$ cat src/rtl/axi_pkg.sv
// Shared AXI address-channel types: burst-length width, arbiter state encoding, master index.
`ifndef AXI_LEN_BITS
`define AXI_LEN_BITS 4
`endif

package axi_pkg;

  localparam int LEN_BITS = `AXI_LEN_BITS;

  typedef enum logic [1:0] {
    IDLE = 2'd0,
    ADDR = 2'd1,
    DATA = 2'd2
  } arb_state_t;

  typedef logic mst_idx_t;

endpackage

$ cat src/rtl/ax_arbiter_if.sv
// Control bundle between the AR/AW arbiter and the mux, masters and slave around it.
interface ax_arbiter_if
  import axi_pkg::*;
#(
  parameter int LEN_BITS = axi_pkg::LEN_BITS
);

  logic                AxVALID_M0;
  logic                AxVALID_M1;
  logic [LEN_BITS-1:0] AxLEN;
  logic                AxREADY_S;
  logic                DVALID;
  logic                DREADY;
  logic                DLAST;
  mst_idx_t            gnt;
  logic                AxREADY_M0;
  logic                AxREADY_M1;
  logic                busy;
  logic                data_phase;
  logic                len_err;

  // slave = the arbiter itself; master = the surrounding fabric that feeds it
  modport slave (
    input  AxVALID_M0, AxVALID_M1, AxLEN, AxREADY_S, DVALID, DREADY, DLAST,
    output gnt, AxREADY_M0, AxREADY_M1, busy, data_phase, len_err
  );

  modport master (
    output AxVALID_M0, AxVALID_M1, AxLEN, AxREADY_S, DVALID, DREADY, DLAST,
    input  gnt, AxREADY_M0, AxREADY_M1, busy, data_phase, len_err
  );

endinterface

$ cat src/rtl/ax_rr_pick.sv
// Two-way round-robin picker: on a tie the master that did not win last time is chosen.
module ax_rr_pick
  import axi_pkg::*;
(
  input  logic [1:0] req,
  input  mst_idx_t   last,
  output mst_idx_t   pick,
  output logic       any
);

  always_comb begin
    // NOTE: defaults first so every path assigns both outputs and no latch is inferred.
    any  = |req;
    pick = last;
    case (req)
      2'b01:   pick = 1'b0;
      2'b10:   pick = 1'b1;
      2'b11:   pick = ~last;
      default: pick = last;
    endcase
  end

endmodule

$ cat src/rtl/ax_arbiter.sv
// AR/AW channel arbiter for two masters: round-robin grant, held through the address
// handshake and, when HOLD_DATA is set, through the AxLEN-counted data burst.
module ax_arbiter
  import axi_pkg::*;
#(
  parameter bit HOLD_DATA = 1'b1,
  parameter int LEN_BITS  = axi_pkg::LEN_BITS
)(
  input  logic         ACLK,
  input  logic         ARESETn,
  ax_arbiter_if.slave  bus
);

  arb_state_t          state;
  mst_idx_t            gntQ;
  mst_idx_t            lastGnt;
  logic [LEN_BITS-1:0] beatCnt;
  logic                lenErrQ;

  mst_idx_t            pick;
  logic                anyReq;

  ax_rr_pick u_pick (
    .req  ({bus.AxVALID_M1, bus.AxVALID_M0}),
    .last (lastGnt),
    .pick (pick),
    .any  (anyReq)
  );

  logic grantedValid;
  logic addrHs;
  logic dataBeat;

  assign grantedValid = gntQ ? bus.AxVALID_M1 : bus.AxVALID_M0;
  assign addrHs       = (state == ADDR) && grantedValid && bus.AxREADY_S;
  // Beats seen before DATA (W ahead of AW) are deliberately ignored.
  assign dataBeat     = (state == DATA) && bus.DVALID && bus.DREADY;

  // NOTE: sequential state uses non-blocking assignments only, so every register sees pre-edge values.
  always_ff @(posedge ACLK) begin
    if (!ARESETn) begin
      state   <= IDLE;
      gntQ    <= 1'b0;
      lastGnt <= 1'b1;
      beatCnt <= '0;
      lenErrQ <= 1'b0;
    end else begin
      lenErrQ <= 1'b0;
      case (state)
        IDLE: begin
          if (anyReq) begin
            gntQ  <= pick;
            state <= ADDR;
          end
        end
        ADDR: begin
          if (addrHs) begin
            lastGnt <= gntQ;
            beatCnt <= bus.AxLEN;
            state   <= HOLD_DATA ? DATA : IDLE;
          end
        end
        DATA: begin
          // The counter ends the burst; DLAST is only cross-checked against it.
          if (dataBeat) begin
            if (beatCnt == '0) begin
              state   <= IDLE;
              lenErrQ <= ~bus.DLAST;
            end else begin
              beatCnt <= beatCnt - 1'b1;
              lenErrQ <= bus.DLAST;
            end
          end
        end
        default: state <= IDLE;
      endcase
    end
  end

  assign bus.gnt        = gntQ;
  assign bus.AxREADY_M0 = (state == ADDR) && bus.AxREADY_S && (gntQ == 1'b0);
  assign bus.AxREADY_M1 = (state == ADDR) && bus.AxREADY_S && (gntQ == 1'b1);
  assign bus.busy       = (state != IDLE);
  assign bus.data_phase = (state == DATA);
  assign bus.len_err    = lenErrQ;

endmodule

$ cat src/flat_wrapper.sv
// flat-port wrapper written by rule: the top's interface ports become plain ports
module ax_arbiter_flat import axi_pkg::*;
#(
  parameter bit HOLD_DATA = 1'b1,
  parameter int LEN_BITS  = axi_pkg::LEN_BITS
)
  (ACLK, ARESETn, bus_AxVALID_M0, bus_AxVALID_M1, bus_AxLEN, bus_AxREADY_S, bus_DVALID, bus_DREADY, bus_DLAST, bus_gnt, bus_AxREADY_M0, bus_AxREADY_M1, bus_busy, bus_data_phase, bus_len_err);
  ax_arbiter_if #(.LEN_BITS(LEN_BITS)) bus_i ();
  input  logic ACLK;
  input  logic ARESETn;
  input wire logic [$bits(bus_i.AxVALID_M0)-1:0] bus_AxVALID_M0;
  input wire logic [$bits(bus_i.AxVALID_M1)-1:0] bus_AxVALID_M1;
  input wire logic [$bits(bus_i.AxLEN)-1:0] bus_AxLEN;
  input wire logic [$bits(bus_i.AxREADY_S)-1:0] bus_AxREADY_S;
  input wire logic [$bits(bus_i.DVALID)-1:0] bus_DVALID;
  input wire logic [$bits(bus_i.DREADY)-1:0] bus_DREADY;
  input wire logic [$bits(bus_i.DLAST)-1:0] bus_DLAST;
  output wire logic [$bits(bus_i.gnt)-1:0] bus_gnt;
  output wire logic [$bits(bus_i.AxREADY_M0)-1:0] bus_AxREADY_M0;
  output wire logic [$bits(bus_i.AxREADY_M1)-1:0] bus_AxREADY_M1;
  output wire logic [$bits(bus_i.busy)-1:0] bus_busy;
  output wire logic [$bits(bus_i.data_phase)-1:0] bus_data_phase;
  output wire logic [$bits(bus_i.len_err)-1:0] bus_len_err;
  assign bus_i.AxVALID_M0 = bus_AxVALID_M0;
  assign bus_i.AxVALID_M1 = bus_AxVALID_M1;
  assign bus_i.AxLEN = bus_AxLEN;
  assign bus_i.AxREADY_S = bus_AxREADY_S;
  assign bus_i.DVALID = bus_DVALID;
  assign bus_i.DREADY = bus_DREADY;
  assign bus_i.DLAST = bus_DLAST;
  assign bus_gnt = bus_i.gnt;
  assign bus_AxREADY_M0 = bus_i.AxREADY_M0;
  assign bus_AxREADY_M1 = bus_i.AxREADY_M1;
  assign bus_busy = bus_i.busy;
  assign bus_data_phase = bus_i.data_phase;
  assign bus_len_err = bus_i.len_err;
  ax_arbiter #(.HOLD_DATA(HOLD_DATA), .LEN_BITS(LEN_BITS)) u_core (.ACLK(ACLK), .ARESETn(ARESETn), .bus(bus_i));
endmodule
$ cat config.mk
export PLATFORM = ihp-sg13g2
export DESIGN_NAME = ax_arbiter_flat
export DESIGN_NICKNAME = d
export VERILOG_FILES = /design/src/rtl/axi_pkg.sv /design/src/rtl/ax_arbiter_if.sv /design/src/rtl/ax_rr_pick.sv /design/src/rtl/ax_arbiter.sv /design/src/flat_wrapper.sv
export SDC_FILE = /design/constraint.sdc
export NUM_CORES = 1
export LEC_CHECK = 0
export BUFFER_PORTS_ARGS = -buffer_cell sg13g2_buf_2
export CAP_MARGIN = 15
export CELL_PAD_IN_SITES_DETAIL_PLACEMENT = 1
export CELL_PAD_IN_SITES_GLOBAL_PLACEMENT = 1
export CORE_AREA = 25 25 88 91
export DETAILED_ROUTE_END_ITERATION = 6
export DIE_AREA = 0 0 113 116
export PLACE_DENSITY = 0.54
export SLEW_MARGIN = 20
export SYNTH_ARGS = -nofsm -noshare
export SYNTH_HDL_FRONTEND = slang
export SYNTH_HIERARCHICAL = 1
export SYNTH_SLANG_ARGS = --single-unit
export TNS_END_PERCENT = 5
$ cat constraint.sdc
create_clock -name ACLK -period 0.97 [get_ports ACLK]
set_input_delay 0.097 -clock ACLK [delete_from_list [all_inputs] [get_ports ACLK]]
set_output_delay 0.097 -clock ACLK [all_outputs]
set_load 0.02 [all_outputs]
After elaboration in Yosys (flattened, before gate mapping)
Cells that the tools add are included.
{"block": "word_totals", "reg_bits": 9, "output_inout_bits": 6, "wordCells": 48}
{"block": "op_classes", "n_addsub": 1, "eq_ne": 10, "n_mux": 12, "n_bitwise": 3, "reduce_logical": 17}
{"cell": "$mux 4", "count": 3}
{"cell": "$mux 2", "count": 4}
{"cell": "$ne 2x1->1 const B", "count": 4}
{"cell": "$pmux 4 s2", "count": 1}
{"cell": "$reduce_and 4->1", "count": 2}
{"cell": "$logic_and 1x1->1", "count": 7}
{"cell": "$eq 2x2->1 const B", "count": 3}
{"cell": "$pmux 2 s3", "count": 1}
{"cell": "$eq 2x1->1 const B", "count": 2}
{"cell": "$logic_not 4->1", "count": 1}
{"cell": "$reduce_and 2->1", "count": 2}
{"cell": "$reduce_bool 2->1", "count": 2}
{"cell": "$sub 4x1->4 const B", "count": 1}
{"cell": "$not 1->1", "count": 3}
{"cell": "$pmux 1 s3", "count": 1}
{"cell": "$reduce_and 3->1", "count": 1}
{"cell": "$logic_not 2->1", "count": 1}
{"cell": "$mux 1", "count": 2}
{"cell": "$ne 2x2->1 const B", "count": 1}
{"cell": "$reduce_or 2->1", "count": 1}

Longest topological paths before layout
Gate-level depths: netlist of run 1.
{"block": "logic_depth", "ltp_word": 5, "ltp_mapped": 5, "ltp_nobuf": 5}

By module
Netlist of run 1, hierarchy kept.
{"mod": "ax_arbiter", "instances": 1, "cells_per_inst": 68, "area_each_um2": 994.3}
{"mod": "ax_rr_pick", "instances": 1, "cells_per_inst": 3, "area_each_um2": 32.7}

Worst setup path after synthesis of run 1
Ideal clock, no wire load.
{"block": "synth_path", "path_kind": "register to register", "start": "register u_core.beatCnt[0]", "end": "register u_core.beatCnt[0]", "arrival_ns": 0.713, "required_time_ns": 0.846, "path_slack_ns": 0.133, "stages_incl_launch_ff": 5, "path_buffers": 0, "period_less_slack_ns": 0.837, "cell_sequence": "dfrbpq_1 or4_1 and3_2 o21ai_1 a21oi_1"}
{"block": "synth_via", "elab_chain_len": 4, "word_cells_on_any_way": 7}
{"element": "start, declared", "line_no": "ax_arbiter.sv:17", "rtl": "logic [LEN_BITS-1:0] beatCnt;"}
{"element": "start signal, assigned", "line_no": "ax_arbiter.sv:59", "rtl": "beatCnt <= bus.AxLEN;"}
{"element": "start signal, assigned", "line_no": "ax_arbiter.sv:70", "rtl": "beatCnt <= beatCnt - 1'b1;"}
{"element": "$sub 4x1->4", "line_no": "ax_arbiter.sv:70"}
{"element": "$mux 4", "line_no": "ax_arbiter.sv:66", "rtl": "if (beatCnt == '0) begin"}
{"element": "$mux 4", "line_no": "ax_arbiter.sv:65", "rtl": "if (dataBeat) begin"}
{"element": "$pmux 4 s2", "line_no": "ax_arbiter.sv:49", "rtl": "case (state)"}
Parallel ways exist; a longest one is shown, timed or not. The select of a mux whose other input is x is not followed.
A chain may end at the register's enable or synchronous reset.

Worst setup path after layout of run 1
{"block": "layout_path", "start": "register u_core.beatCnt[3]", "end": "register u_core.beatCnt[0]"}
{"block": "layout_via", "elab_chain_len": 3}
{"element": "$logic_not 4->1", "line_no": "ax_arbiter.sv:66"}
{"element": "$ne 2x2->1 (no source line)"}
{"element": "$reduce_and 4->1 (no source line)"}
No other way between the ends.

==> results.py, run 1 <==
metrics = {
    "outcome": {
        "outcome": "finished clean",
    },
    "logic_synthesis": {
        "avgSynthCellArea_um2": 14.5,
        "synth_top_cell_by_area": "dfrbpq_1",
        "yosys-top-cells-area": "dfrbpq_1 43%, o21ai_1 8.0%, a21oi_1 7.1%",
        "synth.cell_area_mm2": 0.00103,
        "synth-seq-cells": 9,
        "seq_area_frac_synth_pct": 42.9,
        "ys_warn_count": 5,
        "yosys.area.top_type_share_pct": 42.9,
        "synth_common_cells": "9 x dfrbpq_1, 9 x o21ai_1, 8 x a21oi_1, 7 x inv_1",
        "synthesis.instances": 71,
        "yosys_most_used_dff": "dfrbpq_1",
        "yosysUniqueCellTypes": 21,
    },
    "power_and_ir_drop": {
        "power_switching_w": 0.000172,
        "comb_power_share_pct": 16.6,
        "peakVddDrop_mv": 7.79,
        "total_power_w": 0.000825,
        "clockPowerShare_pct": 18.4,
        "swShare_pct": 20.8,
        "power.density_mw_per_mm2": 629,
        "seq_power_share_pct": 64.9,
        "leakage_nw": 162,
        "p_int_w": 0.000653,
    },
    "sta": {
        "skew_ps": 3.74,
        "finalCritPeriodShare_pct": 93.8,
        "worst_slew_pin_slew_ps": 154,
        "hold_viol_final": 0,
        "tns_ps": 0,
        "finalCriticalPeriod_ps": 910,
        "slew_viol_final": 0,
        "grt_setup_unrepaired": "no",
        "slew_headroom_pct": 93.9,
        "drv_fanout": 0,
        "fmax_mhz": 1100,
        "finalSetupViolations": 0,
    },
    "worst_setup_path": {
        "critical_path_arrival_ps": 960,
        "end_kind": "register",
        "path_buf_inv": 0,
        "critPathLaunchType": "register",
        "cp_max_fo": 5,
        "critPathTopFamily": "simple AND/OR/NAND/NOR gates",
        "r2r-start": "u_core/beatCnt[3]",
        "timing.rr.end": "u_core/beatCnt[0]",
        "critPathMaxStageDelay_ps": 290,
        "critPathRequiredTime_ps": 1020,
        "crit_slowest_cell": "or4_1",
        "r2r_slack_ps": 60,
        "cp.depth": 4,
        "critPathKind": "reg2reg",
        "ff2ff_path_depth": 4,
        "crit_chain": "or4_1 -> and3_2 -> o21ai_1 -> a21oi_1",
    },
    "cts": {
        "postCtsSetupBuffers": 0,
        "cts_tree": "done",
        "cts.repair.resized": 0,
        "cts_root_buf": "buf_2",
        "holdBufCountCts": 0,
        "cts_buffers": 3,
        "htreeDepth": 1,
        "cts_sinks": 9,
        "clkTransAtPathRegs_ps": 60,
        "clock_latency_ps": 160,
        "clockBufferDepth": 2,
    },
    "route": {
        "wl_um": 2330,
        "detail_route.iter0.violations": 26,
        "avgRoutedWirePerCell_um": 22.6,
        "drtAntennaViolNets": 0,
        "vias": 537,
        "via_per_inst": 5.21,
        "drcViolationCount": 0,
        "dr.pass1.iters": 2,
    },
    "grt": {
        "grt_max_degree": 9,
        "grt-ovfl-total": 0,
        "grt_pass1_vias": 571,
        "grt_usage_pct": 2.55,
        "grt_pass1_wl_um": 3610,
        "antenna_found_initial": 0,
    },
    "flow_run": {
        "max_cap_viol_count": 0,
    },
    "die": {
        "core-area_mm2": 0.00401,
        "die-height_um": 116,
        "initial_core_util_pct": 25.6,
        "io_pins": 18,
        "rows": 17,
        "die_w_um": 113,
        "die_area_mm2": 0.0131,
        "taps": 0,
    },
    "layout": {
        "antenna_cells": 0,
        "layout-drive-gt1-share_pct": 26.2,
        "fillCellCount": 313,
        "syn_to_final_growth_pct": 27.7,
        "nNetsFinal": 116,
    },
    "min_path": {
        "min_path_type": "in2reg",
        "hold_depth": 2,
        "hold_start": "ARESETn",
        "whs_endpoint": "u_core/lastGnt",
    },
    "placement": {
        "port_buffers": 17,
        "post-dp-hpwl_um": 1920,
        "place_congestion": 0.489,
    },
}
stage by stage:
step	setup WS, ps	hold slack, ps	utilization [%]	cells	instance area (um^2)
3_3_place_gp	37.6	252	31.5	99	1260
6_report	59.7	82.0	32.7	103	1310
5_1_grt	3.98	82.0	32.7	103	1310
2_1_floorplan	133	162	-	79	1090
4_1_cts	37.5	76.1	32.3	103	1300
3_5_place_dp	58.0	250	31.5	99	1260
power groups by stage:
stage / clock network (W) / registers, W / logic, W
floorplan: 0 / 0.000544 / 0.0000838
global placement: 0 / 0.000543 / 0.000136
detailed placement: 0 / 0.000544 / 0.000136
CTS: 0.000160 / 0.000534 / 0.000137
global route: 0.000176 / 0.000536 / 0.000155
finish: 0.000152 / 0.000536 / 0.000137
registers in the layout, summed over array words and instances (netlist names):
name and count:
u_core/bus.gnt 1, u_core/state 2, u_core/lastGnt 1, u_core/beatCnt 4, u_core/bus.len_err 1
per-layer routing:
layer,wire [um],GRT usage (%)
Metal5,0,0
Metal2,1330,6.61
Metal4,0,0
Metal3,998,3.86
layout by cell type (no fill, tap or decap), types with 2 or more instances in the layout:
master | Yosys | routed
a21oi_1 | 8 | 8
nor3_1 | 3 | 3
nor2_1 | 5 | 5
tiehi | 1 | 9
nand3b_1 | 2 | 2
dfrbpq_1 | 9 | 8
buf_2 | 0 | 21
and2_1 | 2 | 2
nand3_1 | 5 | 5
nand2_1 | 4 | 4
nand2b_2 | 0 | 2
buf_1 | 0 | 2
o21ai_1 | 9 | 9
nand4_1 | 2 | 2
mux2_1 | 4 | 4
inv_1 | 7 | 8
how the worst max path moves through the flow:
stage                      start                 to  slack, ps
2_1_floorplan  u_core/beatCnt[0]  u_core/beatCnt[0]        130
3_3_place_gp   u_core/beatCnt[0]  u_core/beatCnt[0]         40
3_5_place_dp   u_core/beatCnt[0]  u_core/beatCnt[0]         60
4_1_cts        u_core/beatCnt[0]  u_core/beatCnt[1]         40
5_1_grt        u_core/beatCnt[3]  u_core/beatCnt[1]          4
6_report       u_core/beatCnt[3]  u_core/beatCnt[0]         60
final cells by class:
| class | instances | area (um^2) | area share, % |
|---|---|---|---|
| multi-input cells | 53 | 544 | 41.5 |
| flip-flops and latches | 9 | 443 | 33.7 |
| repair buffers | 20 | 178 | 13.6 |
| tie cells | 9 | 65.3 | 4.98 |
| inverters | 8 | 49.0 | 3.73 |
| clock buffers | 3 | 27.2 | 2.07 |
| clock inverters | 1 | 5.44 | 0.415 |
kinds of logic after synthesis:
kind of cell    Yosys count  synth area share [%]
simple gates             30                  27.2
mux                       4                  7.07
xor+xnor                  1                  1.41
other cells               1                 0.707
flops                     9                  42.9
buf+inv                   8                  4.42
compound gates           18                  16.3
(Power assumes the default switching activity.)
==> inputs of run 2 (changes only) <==
Settings changed: BUFFER_PORTS_ARGS -buffer_cell sg13g2_buf_2 to not set, DONT_BUFFER_PORTS set to 1, PLACE_DENSITY 0.54 to 0.47, SETUP_SLACK_MARGIN set to 0.1.
==> run 2 against run 1 <==
First-iteration DRC count down 15%. Sequential power about the same. Wire length up 3.8%. Combinational power down 4%. Clock skew up 3.3 ps. Critical endpoint is now u_core/beatCnt[1]. Sequential share of layout area up 1.4 points. Critical path type unchanged. Non-clock buffer count down 4. Total power down 0.83%. Via count down 3.2%. Setup slack better by 30 ps. Die area unchanged.
==> results.py, run 2 (same netlist as run 1, synthesis figures left out) <==
metrics = {
    "worst_setup_path": {
        "critPathLaunchType": "register",
        "critPathRequiredTime_ps": 1020,
        "critical_path_arrival_ps": 930,
        "critPathKind": "reg2reg",
        "crit_slowest_cell": "dfrbpq_2",
        "crit_start": "u_core/state[0]",
        "crit_chain": "nand2b_2 -> inv_2 -> buf_2 -> mux2_1 -> o21ai_1 -> a21oi_1",
        "critPathMaxStageDelay_ps": 210,
        "cp_max_fo": 6,
        "r2r-start": "u_core/state[0]",
        "end_kind": "register",
    },
    "layout": {
        "syn_to_final_growth_pct": 24.0,
        "final_common_cell": "buf_2",
        "final_util_pct": 31.8,
        "design_area_mm2": 0.00127,
        "antenna_cells": 0,
        "largest-register": "u_core/beatCnt",
        "seqCellArea_um2": 448,
        "fillCellCount": 317,
        "largest_reg_flops": 4,
        "top_regs": "u_core/beatCnt x4, u_core/state x2",
        "multi_input_area_um2": 546,
        "layout-drive-gt1-share_pct": 20.2,
        "fin_cells": 99,
        "mostFrequentLayoutCells": "10 x buf_2, 9 x o21ai_1, 9 x tiehi",
        "nNetsFinal": 112,
    },
    "die": {
        "rows": 17,
        "die_area_mm2": 0.0131,
        "core-area_mm2": 0.00401,
        "die-height_um": 116,
        "taps": 0,
        "io_pins": 18,
        "initial_core_util_pct": 25.6,
        "die_w_um": 113,
    },
    "route": {
        "avgRoutedWirePerCell_um": 24.4,
        "detail_route.iter0.violations": 22,
        "wl_um": 2420,
        "dr_wl_metal3_um": 1030,
        "vias": 520,
        "route.metal4.wl_um": 0,
        "wl_metal2_um": 1390,
        "dr.pass1.iters": 3,
        "drcViolationCount": 0,
        "drtAntennaViolNets": 0,
        "via_per_inst": 5.25,
    },
    "sta": {
        "fmax_mhz": 1140,
        "drv_fanout": 0,
        "hold_viol_final": 0,
        "finalCriticalPeriod_ps": 880,
        "tns_ps": 0,
        "worst_slew_pin_slew_ps": 145,
        "slew_viol_final": 0,
        "skew_ps": 7.03,
        "slew_headroom_pct": 94.2,
        "finalSetupViolations": 0,
        "finalCritPeriodShare_pct": 90.7,
        "grt_setup_unrepaired": "yes",
    },
    "power_and_ir_drop": {
        "seq_power_share_pct": 65.5,
        "peakVddDrop_mv": 2.18,
        "clockPowerShare_pct": 18.4,
        "power.density_mw_per_mm2": 642,
        "comb_power_share_pct": 16.1,
        "power_switching_w": 0.000167,
        "p_int_w": 0.000651,
        "leakage_nw": 164,
        "swShare_pct": 20.4,
    },
    "grt": {
        "grt_pass1_vias": 555,
        "grt_pass1_wl_um": 3730,
        "grt_max_degree": 8,
        "grt-ovfl-total": 0,
        "grt_usage_pct": 2.67,
        "antenna_found_initial": 0,
    },
    "cts": {
        "clkTransAtPathRegs_ps": 60,
        "cts_buffers": 3,
        "clockBufferDepth": 2,
        "clock_latency_ps": 160,
        "cts_root_buf": "buf_2",
        "htreeDepth": 1,
        "holdBufCountCts": 0,
        "cts_tree": "done",
        "cts_sinks": 9,
    },
    "placement": {
        "placed_cells": 88,
        "post-dp-hpwl_um": 1970,
        "place_congestion": 0.483,
        "place_area_mm2": 0.00115,
        "port_buffers": 0,
    },
    "flow_run": {
        "max_cap_viol_count": 0,
    },
    "min_path": {
        "hold_start": "ARESETn",
        "min_path_type": "in2reg",
    },
    "outcome": {
        "outcome": "finished clean",
    },
}
-- run 2: cell count changes in the layout (fill, tap and decap cells not counted), moves of 3 or more --
cell,before,now
buf_2,21,10
buf_1,2,8
dfrbpq_1,8,5
dfrbpq_2,1,4
-- run 2: worst max-delay path, delay by kind of cell, from the launching register on --
kind / cells / cell delay [ps]
buf+inv: 2 / 160
flops: 1 / 210
simple gates: 1 / 120
compound gates: 2 / 110
mux: 1 / 150
-- run 2: path summary, 6_finish.rpt --
check | slack [ps] | end | depth (start not counted)
min | 9 | u_core/lastGnt | 1
max reg2reg | 90 | u_core/beatCnt[1] | 6
min reg2reg | 280 | u_core/state[0] | 1
max | 90 | u_core/beatCnt[1] | 6
-- run 2: area by class of cell --
| type | count | share of cell area, % |
|---|---|---|
| Multi-Input combinational cell | 53 | 42.9 |
| Sequential cell | 9 | 35.2 |
| Timing Repair Buffer | 16 | 10.7 |
| Tie cell | 9 | 5.13 |
| Inverter | 8 | 3.56 |
| Clock buffer | 3 | 2.14 |
| Clock inverter | 1 | 0.427 |
-- run 2: routing by layer --
layer   track usage (%)  vias up  share of wire, %
Metal2             7.03      221                58
Metal3             3.95        0                42
Metal4                0        0                 0
Metal1                -      299                 -
Metal5                0        -                 0
-- run 2: power groups by stage --
stage	Sequential, W	Clock (W)	Combinational, W
2_1_floorplan	0.000544	0	0.0000838
3_3_place_gp	0.000542	0	0.000120
3_5_place_dp	0.000543	0	0.000119
4_1_cts	0.000536	0.000159	0.000130
5_1_grt	0.000536	0.000180	0.000148
6_report	0.000536	0.000150	0.000132
-- run 2: repair_timing --
action                                  4_1_cts  5_1_grt
endpoints found under the setup margin        6       11
pin swaps                                     5        0
setup buffers                                 5        2
resized for setup                            10        1
cloned                                        0        0
-- run 2: stage by stage --
step	setup slack [ps]	hold WS [ps]	total power, W
floorplan	133	162	0.000627
global placement	83.2	174	0.000663
detailed placement	72.7	177	0.000662
CTS	94.9	5.11	0.000825
global route	32.4	1.78	0.000864
finish	90.0	9.31	0.000818
==> inputs of run 3 (changes only) <==
Settings changed: ABC_AREA set to 1, CELL_PAD_IN_SITES_DETAIL_PLACEMENT 1 to not set, CELL_PAD_IN_SITES_GLOBAL_PLACEMENT 1 to not set, PLACE_DENSITY 0.47 to 0.41, SETUP_SLACK_MARGIN 0.1 to not set.
==> run 3 against run 2 <==
The run now ends with negative setup slack unresolved. Synthesized cell count rose by 24%. Setup slack worse by 110 ps. First-iteration DRC count up 41%. Hold slack better by 11 ps. Synthesized area up 9.7%. Highest routed layer is now Metal4.
==> results.py, run 3 <==
metrics = {
    "layout": {
        "fillCellCount": 286,
        "layout-drive-gt1-share_pct": 21.1,
        "nNetsFinal": 136,
        "final_common_cell": "buf_1",
        "top_regs": "u_core/beatCnt x4, u_core/state x2",
        "largest_reg_flops": 4,
        "syn_to_final_growth_pct": 27.7,
        "antenna_cells": 0,
        "largest-register": "u_core/beatCnt",
        "mostFrequentLayoutCells": "15 x buf_1, 13 x inv_1, 11 x nand2_1",
        "fin_cells": 123,
    },
    "min_path": {
        "hold_start": "ARESETn",
        "min_path_type": "in2reg",
    },
    "logic_synthesis": {
        "yosys_most_used_dff": "dfrbpq_1",
        "seq_area_frac_synth_pct": 39.1,
        "synth_top_cell_by_area": "dfrbpq_1",
        "yosys.area.top_type_share_pct": 39.1,
        "synth.cell_area_mm2": 0.00113,
        "yosysUniqueCellTypes": 19,
        "synth_most_common_cell": "inv_1",
        "synth-seq-cells": 9,
        "yosys-top-cells-area": "dfrbpq_1 39%, nand2_1 7.7%, inv_1 6.8%",
        "avgSynthCellArea_um2": 12.8,
        "synth_common_cells": "14 x inv_1, 12 x nand2_1, 9 x dfrbpq_1",
        "synthesis.instances": 88,
        "ys_warn_count": 5,
    },
    "sta": {
        "tns_ps": -32.8,
        "grt_setup_unrepaired": "yes",
        "fmax_mhz": 1010,
        "timing.hold.ws_ps": 20.7,
        "finalCritPeriodShare_pct": 103,
        "finalCriticalPeriod_ps": 994,
        "setup_ws_ps": -24.5,
        "slew_viol_final": 0,
        "finalSetupViolations": 4,
        "worst_slew_pin_slew_ps": 209,
        "drv_fanout": 0,
        "skew_ps": 7.42,
        "hold_viol_final": 0,
        "slew_headroom_pct": 91.7,
    },
    "route": {
        "drtAntennaViolNets": 0,
        "dr.pass1.iters": 4,
        "wl_um": 2480,
        "avgRoutedWirePerCell_um": 20.2,
        "dr_wl_metal3_um": 990,
        "route.metal4.wl_um": 17,
        "via_per_inst": 5.12,
        "wl_metal2_um": 1480,
        "detail_route.iter0.violations": 31,
        "drcViolationCount": 0,
        "vias": 630,
    },
    "grt": {
        "grt_pass1_wl_um": 3900,
        "grt-ovfl-total": 0,
        "grt_max_degree": 8,
        "grt_usage_pct": 2.83,
        "antenna_found_initial": 0,
        "grt_pass1_vias": 648,
    },
    "worst_setup_path": {
        "critPathRequiredTime_ps": 870,
        "end_kind": "primary output",
        "path_buf_inv": 5,
        "crit_slowest_cell": "dfrbpq_2",
        "cp_max_fo": 3,
        "critPathKind": "reg2out",
        "r2r-start": "u_core/state[0]",
        "critPathMaxStageDelay_ps": 210,
        "crit_chain": "inv_4 -> nor2_2 -> buf_2 -> inv_4 -> buf_8 -> nor3_2 -> buf_2",
        "critical_path_arrival_ps": 900,
        "critPathLaunchType": "register",
        "critPathTopFamily": "buffers and inverters",
        "crit_start": "u_core/state[0]",
    },
    "cts": {
        "clock_latency_ps": 160,
        "clockBufferDepth": 2,
        "clkTransAtPathRegs_ps": 60,
        "cts_sinks": 9,
        "cts_root_buf": "buf_2",
        "cts_buffers": 3,
        "cts_tree": "done",
        "htreeDepth": 1,
    },
    "flow_run": {
        "max_cap_viol_count": 0,
    },
    "die": {
        "die_area_mm2": 0.0131,
        "io_pins": 18,
        "core-area_mm2": 0.00401,
        "die_w_um": 113,
        "initial_core_util_pct": 28.1,
        "rows": 17,
        "taps": 0,
        "die-height_um": 116,
    },
    "outcome": {
        "violations": "negative setup slack",
        "outcome": "finished with violations",
    },
    "power_and_ir_drop": {
        "power.density_mw_per_mm2": 1190,
        "leakage_nw": 162,
        "peakVddDrop_mv": 6.97,
    },
    "placement": {
        "placed_cells": 115,
        "post-dp-hpwl_um": 2060,
        "preCtsSetupSlack_ps": -5.17,
        "place_congestion": 0.503,
        "port_buffers": 0,
    },
}
run 3: cell types whose count changed after synthesis, sizes merged, moves of 2 or more:
| cell | change |
|---|---|
| nor2b | +6 |
| and2 | -2 |
| o21ai | -4 |
| nand2 | +12 |
| nand3b | -2 |
| inv | +9 |
| nand4 | +5 |
| mux2 | -4 |
run 3: metal layers:
layer	vias up	track usage [%]	part of all wire (%)
Metal1	353	-	-
Metal2	271	7.24	59
Metal3	6	4.34	40
Metal4	0	0	0.68
Metal5	-	0	0
run 3: power breakdown:
part | internal [W] | switching, W | total, W
Clock | 0.0000647 | 0.0000868 | 0.000152
Combinational | 0.000393 | 0.000470 | 0.000863
Sequential | 0.000660 | 0.0000447 | 0.000705
Total | 0.00112 | 0.000602 | 0.00172
run 3: worst paths after layout:
path / cells after the start / to / slack (ps)
min: 1 / u_core/lastGnt / 20
min reg2reg: 2 / u_core/beatCnt[3] / 310
max reg2reg: 7 / u_core/beatCnt[0] / -10
max: 7 / bus_AxREADY_M1 / -20
run 3: cells by family (layout without fill, tap and decap cells):
family / after synthesis / in the layout / synth area share [%]
and+or+nand+nor: 47 / 47 / 37.8
buffers and inverters: 18 / 45 / 11.4
AOI/OAI and AO/OA: 12 / 12 / 9.66
DFF: 9 / 9 / 39.1
other: 1 / 9 / 0.644
xor gates and xnor gates: 1 / 1 / 1.29
run 3: stage by stage:
| stage | utilization (%) | area [um^2] | power, W |
|---|---|---|---|
| 6_report | 35.9 | 1440 | 0.00172 |
| 5_1_grt | 35.9 | 1440 | 0.00186 |
| 4_1_cts | 35.4 | 1420 | 0.00172 |
| 3_5_place_dp | 32.8 | 1320 | 0.00149 |
| 3_3_place_gp | 32.8 | 1320 | 0.00150 |
| 2_1_floorplan | - | 1180 | 0.00125 |
run 3: repair_timing:
item / CTS / global route
pin swaps: 1 / 1
hold endpoints to repair: 0 / 1
endpoints found under the setup margin: 6 / 9
setup buffers: 3 / 0
hold buffers: 0 / 1
resized for setup: 12 / 2
run 3: cell type report:
type                    instances  area [um^2]  area share (%)
clock buffers                   3         27.2            1.89
clock inverters                 1         5.44           0.378
inverters                      17          112            7.82
multi-input cells              60          568            39.5
flip-flops and latches          9          443            30.8
tie cells                       9         65.3            4.54
repair buffers                 24          218            15.1
